--- src/rtl/cpu_types_pkg.sv ---
// Shared CPU datapath types: request sequencer state and pending data-op encodings.
package cpu_types_pkg;

  typedef enum logic [1:0] {
    IDLE,
    FETCH,
    DATA,
    HALT
  } ru_state_t;

  typedef enum logic [1:0] {
    OP_NONE,
    OP_READ,
    OP_WRITE
  } ru_op_t;

  // States in which a memory request is outstanding and the wait counter runs.
  function automatic logic ruIsActive(input ru_state_t s);
    return (s == FETCH) || (s == DATA);
  endfunction

endpackage

--- src/rtl/ru_wait_counter.sv ---
// Saturating wait counter with synchronous clear and enable; flags when it sits at its limit.
module ru_wait_counter #(
  parameter int TIMEOUT = 200,
  parameter int CNT_W   = $clog2(TIMEOUT + 1)
) (
  input  logic clk,
  input  logic rst,
  input  logic clear_i,
  input  logic enable_i,
  output logic atLimit_o
);

  logic [CNT_W-1:0] count_q;
  logic [CNT_W-1:0] count_d;
  logic             atLimit;

  assign atLimit = (count_q == CNT_W'(TIMEOUT));

  // Clear wins over enable; a disabled counter is also forced to zero so it never carries stale counts.
  always_comb begin
    count_d = count_q;
    if (clear_i || !enable_i) begin
      count_d = '0;
    end else if (!atLimit) begin
      count_d = count_q + CNT_W'(1);
    end
  end

  always_ff @(posedge clk or posedge rst) begin
    if (rst) begin
      count_q <= '0;
    end else begin
      count_q <= count_d;
    end
  end

  assign atLimit_o = atLimit;

endmodule

--- src/rtl/request_unit.sv ---
// Memory-request sequencer: fetches an instruction, services at most one data access, then strobes pc_en.
module request_unit
  import cpu_types_pkg::*;
#(
  parameter int TIMEOUT = 200,
  parameter int CNT_W   = $clog2(TIMEOUT + 1)
) (
  input  logic CLK,
  input  logic RST,
  input  logic ihit,
  input  logic dhit,
  input  logic dren_req,
  input  logic dwen_req,
  input  logic halt_req,
  output logic imemREN,
  output logic dmemREN,
  output logic dmemWEN,
  output logic pc_en,
  output logic halted,
  output logic timeout
);

  ru_state_t state_q;
  ru_state_t state_d;
  ru_op_t    op_q;
  ru_op_t    op_d;
  logic      cntClear;
  logic      cntEnable;
  logic      atLimit;

  always_ff @(posedge CLK or posedge RST) begin
    if (RST) begin
      state_q <= IDLE;
      op_q    <= OP_NONE;
    end else begin
      state_q <= state_d;
      op_q    <= op_d;
    end
  end

  // Only pc_en looks at the hit inputs combinationally; request outputs come from state and latched op.
  always_comb begin
    state_d = state_q;
    op_d    = op_q;
    imemREN = 1'b0;
    dmemREN = 1'b0;
    dmemWEN = 1'b0;
    pc_en   = 1'b0;
    halted  = 1'b0;
    unique case (state_q)
      IDLE: begin
        state_d = FETCH;
      end
      FETCH: begin
        imemREN = 1'b1;
        if (ihit) begin
          if (halt_req) begin
            state_d = HALT;
          end else if (dwen_req) begin
            op_d    = OP_WRITE;
            state_d = DATA;
          end else if (dren_req) begin
            op_d    = OP_READ;
            state_d = DATA;
          end else begin
            pc_en = 1'b1;
          end
        end
      end
      DATA: begin
        dmemWEN = (op_q == OP_WRITE);
        dmemREN = (op_q != OP_WRITE);
        if (dhit) begin
          pc_en   = 1'b1;
          op_d    = OP_NONE;
          state_d = FETCH;
        end
      end
      HALT: begin
        halted = 1'b1;
      end
      default: begin
        state_d = IDLE;
      end
    endcase
  end

  // A request's wait restarts whenever the state changes or the hit it is waiting on arrives.
  assign cntEnable = ruIsActive(state_q);
  assign cntClear  = (state_d != state_q)
                   || ((state_q == FETCH) && ihit)
                   || ((state_q == DATA) && dhit);

  ru_wait_counter #(
    .TIMEOUT (TIMEOUT),
    .CNT_W   (CNT_W)
  ) u_wait_counter (
    .clk       (CLK),
    .rst       (RST),
    .clear_i   (cntClear),
    .enable_i  (cntEnable),
    .atLimit_o (atLimit)
  );

  assign timeout = atLimit && ruIsActive(state_q);

endmodule

--- config.mk ---
export PLATFORM = ihp-sg13g2
export DESIGN_NAME = request_unit
export DESIGN_NICKNAME = d
export VERILOG_FILES = /design/src/rtl/cpu_types_pkg.sv /design/src/rtl/ru_wait_counter.sv /design/src/rtl/request_unit.sv
export SDC_FILE = /design/constraint.sdc
export NUM_CORES = 1
export LEC_CHECK = 0
export BUFFER_PORTS_ARGS = -buffer_cell sg13g2_buf_4
export CAP_MARGIN = 20
export CORE_AREA = 30 30 93 96
export DETAILED_ROUTE_END_ITERATION = 8
export DIE_AREA = 0 0 123 126
export SYNTH_ARGS = -nofsm -noshare
export SYNTH_HDL_FRONTEND = slang
export SYNTH_SLANG_ARGS = --single-unit
--- constraint.sdc ---
create_clock -name CLK -period 1.07 [get_ports CLK]
set_clock_uncertainty 0.05 [all_clocks]
set_input_delay 0.1605 -clock CLK [delete_from_list [all_inputs] [get_ports CLK]]
set_output_delay 0.1605 -clock CLK [all_outputs]
set_load 0.005 [all_outputs]
==> results of run 1 <==
kinds of logic (layout without fill, tap and decap cells):
| logic type | Yosys count | after routing | synth area share, % |
|---|---|---|---|
| simple gates | 36 | 36 | 28.4 |
| flops | 12 | 12 | 50.1 |
| compound gates | 11 | 11 | 8.65 |
| xor+xnor | 4 | 4 | 4.95 |
| mux | 2 | 2 | 3.09 |
| buf+inv | 9 | 29 | 4.79 |
per-layer routing:
layer,up-vias,GRT usage (%),part of all wire [%]
Metal1,295,-,-
Metal2,222,4.57,46
Metal5,-,0,0
Metal4,0,0,1.9
Metal3,8,3.47,52
flip-flops by register name, summed over array words and instances (netlist names):
| signal | count |
|---|---|
| u_wait_counter.count_q | 8 |
| state_q | 2 |
| op_q | 2 |
timing repair:
action | CTS | global route
setup buffers | 4 | 0
endpoints found under the setup margin | 2 | 7
pin swaps | 2 | 0
gates resized for setup | 6 | 5
final timing paths:
path                                             end  slack (ns)  depth (start not counted)
setup / recovery                             timeout        0.04                          4
hold / removal                            state_q[1]        0.13                          3
setup reg to reg           u_wait_counter.count_q[7]        0.12                          5
hold reg to reg            u_wait_counter.count_q[7]        0.27                          2
max in group asynchronous  u_wait_counter.count_q[3]        0.52                          3
min in group asynchronous  u_wait_counter.count_q[5]        0.29                          2
cell usage in the layout, fill, tap and decap left out, types with 4 or more instances in the layout:
master / count
inv_1: 7
and2_1: 4
buf_4: 13
o21ai_1: 6
buf_2: 5
dfrbpq_1: 5
a21oi_1: 4
nand2_1: 4
nor2_1: 7
dfrbpq_2: 7
buf_1: 4
power groups by stage:
stage | combinational [mW] | clock, mW | sequential, mW
after detailed placement | 0.0424 | 0 | 0.626
after CTS | 0.0426 | 0.153 | 0.614
after global routing | 0.0468 | 0.170 | 0.614
after global placement | 0.0413 | 0 | 0.626
final | 0.0418 | 0.143 | 0.615
after floorplan | 0.0226 | 0 | 0.624
area by class of cell:
type / count / share of cell area (%)
timing repair buffer: 19 / 16.3
clock buffer: 3 / 1.88
sequential: 12 / 41.5
multi-input combinational: 53 / 37.7
inverter: 7 / 2.63
critical path, delay by kind of cell, from the launching register on:
kind,cells,cell delay [ns]
AND/OR/NAND/NOR,3,0.38
flip-flops,1,0.20
buffers and inverters,1,0.09
==> metrics.cfg, run 1 <==
[run_status]
status = completed

[grt]
grt_max_degree = 9
grt_pass1_wl_mm = 3.36
grt_pass1_vias = 537
antenna_found_initial = 0
grt_usage_pct = 1.98
grt-ovfl-total = 0

[floorplan]
core_area_mm2 = 0.00401
tapCellCount = 0
die_h_um = 126
initial_utilization_pct = 29.3
rows = 17
die-area_mm2 = 0.0155
dieWidth_um = 123
pin_count = 13

[power]
p_per_area_mw_per_mm2 = 553
sw_frac_of_total_pct = 13.6
seqPwrFrac_pct = 76.9
p_int_mw = 0.691
clkPwrFrac_pct = 17.9
ir_drop_mv = 5.02
net-switching-power_mw = 0.109
p_leak_nw = 165
comb_power_share_pct = 5.2
total_power_mw = 0.800

[drt]
drt_wl_total_mm = 2.07
via_count = 525
route.metal3.wl_mm = 1.07
vias_per_cell = 5.59
drc = 0
routedWlPerCell_um = 22.0
final_antenna_net_count = 0
drtIter0Drc = 74
dr.pass1.iters = 4
dr_wl_metal4_um = 40
metal2_length_um = 957

[timing]
max_slew_margin_pct = 86.6
hold_viol = 0
hold_ws_ns = 0.131
fmaxAchievable_mhz = 967
grt_setup_unrepaired = yes
drv_fanout = 0
min_period_over_period_pct = 96.7
tightestPinTransition_ns = 0.335
setup_viol = 0
slew_viol_final = 0
fin_ws_ns = 0.0354
fin_crit_ns = 1.03
tns_ns = 0

[setup_path]
end_kind = output port
crit_chain = or2_1 -> nor4_2 -> and2_1 -> buf_4
reg2reg_from = u_wait_counter.count_q[1]
crit_fanout = 2
critPathArrivalTime_ns = 0.82
critPathKind = flip-flop to output port
critPathSlowestCell = dfrbpq_2
worst_setup_path_start_kind = flip-flop
setup.worst_path.start = u_wait_counter.count_q[0]
slowest_delay_ns = 0.20
cp.required_ns = 0.86

[yosys]
syn_nets = 81
synthTopCellsByArea = dfrbpq_1 50%, o21ai_1 4.6%, nor2_1 4.3%, inv_1 3.2%, or3_1 3.2%
syn_inst = 74
synth_ff_type = dfrbpq_1
ys_ff_latch = 12
yosysSeqAreaShare_pct = 50.1
avgSynthCellArea_um2 = 15.9
syn_area_mm2 = 0.00117
synthDistinctLibCells = 24
yosysTopAreaCell = dfrbpq_1
synth.top_cell.area_share_pct = 50.1
yosys-top-cells-count = 12 x dfrbpq_1, 7 x inv_1, 7 x nor2_1
yosysWarnings = 1
synth_most_common_cell = dfrbpq_1

[placed_design]
numPortBuffers = 12
dp_worst_setup_slack_ns = 0.123
post-dp-hpwl_mm = 1.63
dp.cells = 87
gp_congestion = 0.528
postPlaceCellArea_mm2 = 0.00136

[run]
maxCapViolCount = 0

[cts]
cts_tree = done
clkSinkCount = 12
cts_made_buffers = 3
ctsLongestPathBuffers = 2
htree_levels = 1
clkTransAtPathRegs_ns = 0.06
postCtsHoldBufs = 0
clk_latency_ns = 0.16
clockRootBuffer = buf_2

[final_layout]
diodes = 0
utilization_pct = 36.1
finish.instance_area_mm2 = 0.00145
fillCellCount = 266
multi_input_area_um2 = 546
nNetsFinal = 103
stdcell_count = 94
syn_to_final_growth_pct = 23.3
drive_above_1_share_pct = 31.9
regArea_um2 = 601

[min_path]
hold_path_class = input port to flip-flop
min-delay-start = ihit

(Power assumes the default switching activity.)
==> run 2: changes to the inputs <==
CTS_BUF_LIST = sg13g2_buf_16   (was default)
==> metrics.cfg, run 2 (synthesized netlist as in run 1, its figures left out) <==
[run_status]
status = completed

[timing]
drv_fanout = 0  ; unchanged
tightestPinTransition_ns = 0.322  ; -0.0130 ns
min_period_over_period_pct = 95.6  ; -1.1 points
slew_viol_final = 0  ; unchanged
fmaxAchievable_mhz = 977  ; +1.1%
tns_ns = 0  ; unchanged
fin_crit_ns = 1.02  ; -0.0116 ns
grt_setup_unrepaired = no
max_slew_margin_pct = 87.1  ; +0.52 points
setup_viol = 0  ; unchanged
hold_viol = 0  ; unchanged

[cts]
clkTransAtPathRegs_ns = 0.02  ; -0.04 ns
cts_tree = done
cts_setup_buffers = 0  ; -4
clkSinkCount = 12  ; unchanged
postCtsHoldBufs = 0  ; unchanged
ctsResizeCount = 1  ; -5
htree_levels = 1  ; unchanged
ctsLongestPathBuffers = 2  ; unchanged
clockRootBuffer = buf_16
cts_made_buffers = 3  ; unchanged
clk_latency_ns = 0.12  ; -0.04 ns

[floorplan]
initial_utilization_pct = 29.3  ; unchanged
dieWidth_um = 123  ; unchanged
rows = 17  ; unchanged
tapCellCount = 0  ; unchanged
die-area_mm2 = 0.0155  ; unchanged
pin_count = 13  ; unchanged
core_area_mm2 = 0.00401  ; unchanged
die_h_um = 126  ; unchanged

[final_layout]
regMostFlops = u_wait_counter.count_q
reg.largest.list = u_wait_counter.count_q (8), op_q (2), state_q (2)
stdcell_count = 90  ; -4.3%
largest_reg_flops = 8  ; unchanged
drive_above_1_share_pct = 22.2  ; -9.7 points
diodes = 0  ; unchanged
finish.instance_area_mm2 = 0.00151  ; +4.0%
most-common-layout-cells = 13 x buf_4, 12 x dfrbpq_1, 7 x inv_1, 7 x nor2_1, 6 x o21ai_1
nNetsFinal = 99  ; -3.9%
syn_to_final_growth_pct = 28.3
mostFrequentLayoutCell = buf_4

[placed_design]
post-dp-hpwl_mm = 1.63  ; unchanged
gp_congestion = 0.528  ; unchanged
dp.cells = 87  ; unchanged
postPlaceCellArea_mm2 = 0.00136  ; unchanged
numPortBuffers = 12  ; unchanged

[grt]
grt_pass1_vias = 515  ; -4.1%
antenna_found_initial = 0  ; unchanged
grt_usage_pct = 2.01  ; +0.032 points
grt_pass1_wl_mm = 3.33  ; -0.86%
grt_max_degree = 9  ; unchanged
grt-ovfl-total = 0  ; unchanged

[setup_path]
crit_fanout = 5  ; +3
r2r_slack_ns = 0.18  ; +0.06 ns
critPathKind = flip-flop to output port
worst_setup_path_start_kind = flip-flop
slowest_delay_ns = 0.20  ; about the same
end_kind = output port
reg2reg_depth = 4  ; -1
critPathArrivalTime_ns = 0.81  ; about the same
crit_chain = or2_1 -> nor4_2 -> and2_1 -> buf_4
critPathSlowestCell = dfrbpq_1
reg2reg_from = u_wait_counter.count_q[1]
cp.required_ns = 0.86  ; about the same
r2r_end = u_wait_counter.count_q[6]

[power]
total_power_mw = 1.20  ; +50%
ir_drop_mv = 3.11  ; -38%
p_leak_nw = 165  ; -0.15%
p_per_area_mw_per_mm2 = 798  ; +44%

[drt]
drt_wl_total_mm = 2.06  ; -0.58%
drc = 0  ; unchanged
vias_per_cell = 5.80  ; +3.8%
final_antenna_net_count = 0  ; unchanged
drtIter0Drc = 63  ; -15%
via_count = 522  ; -0.57%
dr.pass1.iters = 4  ; unchanged
routedWlPerCell_um = 22.9  ; +3.8%

[min_path]
whs_path_depth = 3  ; unchanged
worstHoldEndpoint = state_q[1]
min-delay-start = ihit
hold_path_class = input port to flip-flop

[run]
maxCapViolCount = 0  ; unchanged

==> run 2: changes by cell type in the layout (fill, tap and decap cells not counted), sizes merged <==
cell / before / now
buf: 22 / 18
==> run 2: layout make-up <==
type,count,area [µm²]
Inverter,7,38.1
Clock buffer,3,136
Sequential cell,12,588
Fill cell,259,2500
Timing Repair Buffer,15,203
Multi-Input combinational cell,53,541
==> run 2: report_power, final <==
group          switching [mW]  internal, mW
clock                   0.130         0.408
sequential            0.00558         0.616
combinational          0.0168        0.0250
==> run 2: how the worst max path moves through the flow <==
stage	startpoint	end
3_5_place_dp	u_wait_counter.count_q[5]	timeout
4_1_cts	u_wait_counter.count_q[5]	timeout
6_report	u_wait_counter.count_q[5]	timeout
5_1_grt	u_wait_counter.count_q[5]	timeout
3_3_place_gp	u_wait_counter.count_q[5]	timeout
2_1_floorplan	state_q[0]	u_wait_counter.count_q[0]
==> run 2: metrics by stage <==
stage / utilization (%) / setup slack (ns) / hold slack (ns)
6_report: 37.6 / 0.0470 / 0.183
3_5_place_dp: 33.9 / 0.123 / 0.262
4_1_cts: 37.6 / 0.0317 / 0.177
2_1_floorplan: - / 0.252 / 0.225
3_3_place_gp: 33.9 / 0.149 / 0.255
5_1_grt: 37.6 / 0.00285 / 0.181
==> run 2: metal layers <==
| layer | vias up | global-route usage, % | wire (µm) |
|---|---|---|---|
| Metal4 | 0 | 0 | 25 |
| Metal5 | - | 0 | 0 |
| Metal3 | 8 | 3.40 | 1060 |
| Metal2 | 225 | 4.81 | 968 |
| Metal1 | 289 | - | - |
==> run 2: worst max-delay path, delay by kind of cell (launching register included) <==
family | cells | cell delay, ns
DFF | 1 | 0.20
and+or+nand+nor | 3 | 0.41
buffers and inverters | 1 | 0.09
==> run 3: changes to the inputs <==
CELL_PAD_IN_SITES_DETAIL_PLACEMENT = 1   (was default)
CELL_PAD_IN_SITES_GLOBAL_PLACEMENT = 2   (was default)
PLACE_DENSITY = 0.67   (was default)
==> metrics.cfg, run 3 (synthesized netlist as in run 1, its figures left out) <==
[setup_path]
crit_buf_inv = 1  ; unchanged
critPathArrivalTime_ns = 0.81  ; about the same
reg2reg_from = u_wait_counter.count_q[0]
critPathSlowestCell = dfrbpq_2
slowest_delay_ns = 0.20  ; about the same
crit_fanout = 5  ; unchanged
crit_chain = or2_1 -> nor4_2 -> and2_1 -> buf_4
reg2reg_depth = 5  ; +1
setup.worst_path.start = u_wait_counter.count_q[1]
worst_setup_path_start_kind = flip-flop
end_kind = output port
critPathKind = flip-flop to output port
cp.required_ns = 0.86  ; about the same
cp_top_family = simple AND/OR/NAND/NOR gates
crit_cells = 4  ; unchanged

[timing]
setup_viol = 0  ; unchanged
fmaxAchievable_mhz = 984  ; +0.67%
fin_crit_ns = 1.02  ; -0.00680 ns
slew_viol_final = 0  ; unchanged
hold_viol = 0  ; unchanged
tightestPinTransition_ns = 0.207  ; -0.116 ns
min_period_over_period_pct = 95.0  ; -0.64 points
max_slew_margin_pct = 91.8  ; +4.6 points
grt_setup_unrepaired = no
tns_ns = 0  ; unchanged
drv_fanout = 0  ; unchanged

[floorplan]
initial_utilization_pct = 29.3  ; unchanged
die-area_mm2 = 0.0155  ; unchanged
pin_count = 13  ; unchanged
core_area_mm2 = 0.00401  ; unchanged
dieWidth_um = 123  ; unchanged
rows = 17  ; unchanged
tapCellCount = 0  ; unchanged
die_h_um = 126  ; unchanged

[final_layout]
most-common-layout-cells = 12 x buf_4, 10 x dfrbpq_1, 7 x inv_1, 7 x nor2_1, 6 x o21ai_1
regMostFlops = u_wait_counter.count_q
utilization_pct = 38.3  ; +0.72 points
largest_reg_flops = 8  ; unchanged
diodes = 0  ; unchanged
syn_to_final_growth_pct = 30.8
fillCellCount = 281  ; +8.5%
mostFrequentLayoutCell = buf_4
drive_above_1_share_pct = 26.9  ; +4.7 points
reg.largest.list = u_wait_counter.count_q (8), op_q (2), state_q (2)
nNetsFinal = 102  ; +3.0%

[min_path]
whs_path_depth = 3  ; unchanged
hold_path_class = input port to flip-flop
min-delay-start = dhit

[grt]
grt_pass1_wl_mm = 3.52  ; +5.6%
antenna_found_initial = 0  ; unchanged
grt-ovfl-total = 0  ; unchanged
grt_max_degree = 9  ; unchanged
grt_pass1_vias = 591  ; +15%
grt_usage_pct = 2.06  ; +0.052 points

[placed_design]
numPortBuffers = 12  ; unchanged
post-dp-hpwl_mm = 1.76  ; +7.4%
gp_congestion = 0.478  ; -9.5%

[cts]
clkSinkCount = 12  ; unchanged
cts_tree = done
htree_levels = 1  ; unchanged
clkTransAtPathRegs_ns = 0.02  ; about the same
cts_made_buffers = 3  ; unchanged
clockRootBuffer = buf_16
postCtsHoldBufs = 0  ; unchanged
clk_latency_ns = 0.12  ; about the same
ctsLongestPathBuffers = 2  ; unchanged

[drt]
routedWlPerCell_um = 24.8  ; +8.5%
route.metal3.wl_um = 927  ; -13%
via_count = 519  ; -0.57%
drt_wl_total_mm = 2.31  ; +12%
vias_per_cell = 5.58  ; -3.8%
metal2_length_mm = 1.38  ; +43%
drc = 0  ; unchanged
final_antenna_net_count = 0  ; unchanged
dr.pass1.iters = 3  ; -1
drtIter0Drc = 12  ; -81%
dr_wl_metal4_um = 0  ; -100%

[run_status]
status = completed

[power]
p_leak_nw = 156  ; -5.2%
ir_drop_mv = 1.42  ; -54%
p_per_area_mw_per_mm2 = 782  ; -2.0%

[run]
maxCapViolCount = 0  ; unchanged

-- run 3: cell type report --
class	count	area (µm²)	share of cell area, %
timing repair buffer	18	223	14.5
clock buffer	3	136	8.87
multi-input combinational	53	546	35.6
inverter	7	38.1	2.48
sequential	12	591	38.5
-- run 3: per-layer routing --
metal | track usage [%] | share of wire (%) | up-vias
Metal3 | 3.04 | 40 | 0
Metal5 | 0 | 0 | -
Metal1 | - | - | 295
Metal4 | 0 | 0 | 0
Metal2 | 5.53 | 60 | 224
-- run 3: stage by stage --
stage          worst slack, ns  instances  instance area, µm²  total power, mW  hold slack [ns]
6_report                0.0538         93                1530             1.20            0.185
5_1_grt                0.00884         93                1530             1.23            0.194
4_1_cts                 0.0162         91                1510             1.21            0.183
3_5_place_dp             0.116         88                1360            0.669            0.268
3_3_place_gp             0.123         88                1360            0.668            0.265
2_1_floorplan            0.252         74                1170            0.646            0.225
-- run 3: worst min-delay path, delay by kind of cell --
kind | cells | cell delay, ns
AND/OR/NAND/NOR | 2 | 0.09
buffers and inverters | 1 | 0.06
-- run 3: worst paths after layout --
path / endpoint / slack [ns]
setup / recovery: timeout / 0.05
hold / removal: state_q[0] / 0.19
setup reg to reg: u_wait_counter.count_q[6] / 0.12
hold reg to reg: u_wait_counter.count_q[7] / 0.27
max in group asynchronous: u_wait_counter.count_q[0] / 0.46
min in group asynchronous: u_wait_counter.count_q[1] / 0.30
-- run 3: what timing repair did --
item	CTS	global route
gates resized for setup	1	3
pin swaps	0	2
setup endpoints to repair	1	2
hold endpoints to repair	0	0
setup buffers	0	2
-- run 3: power breakdown --
group          internal (mW)  switching (mW)
sequential             0.616         0.00633
clock                  0.408           0.128
combinational         0.0242          0.0170
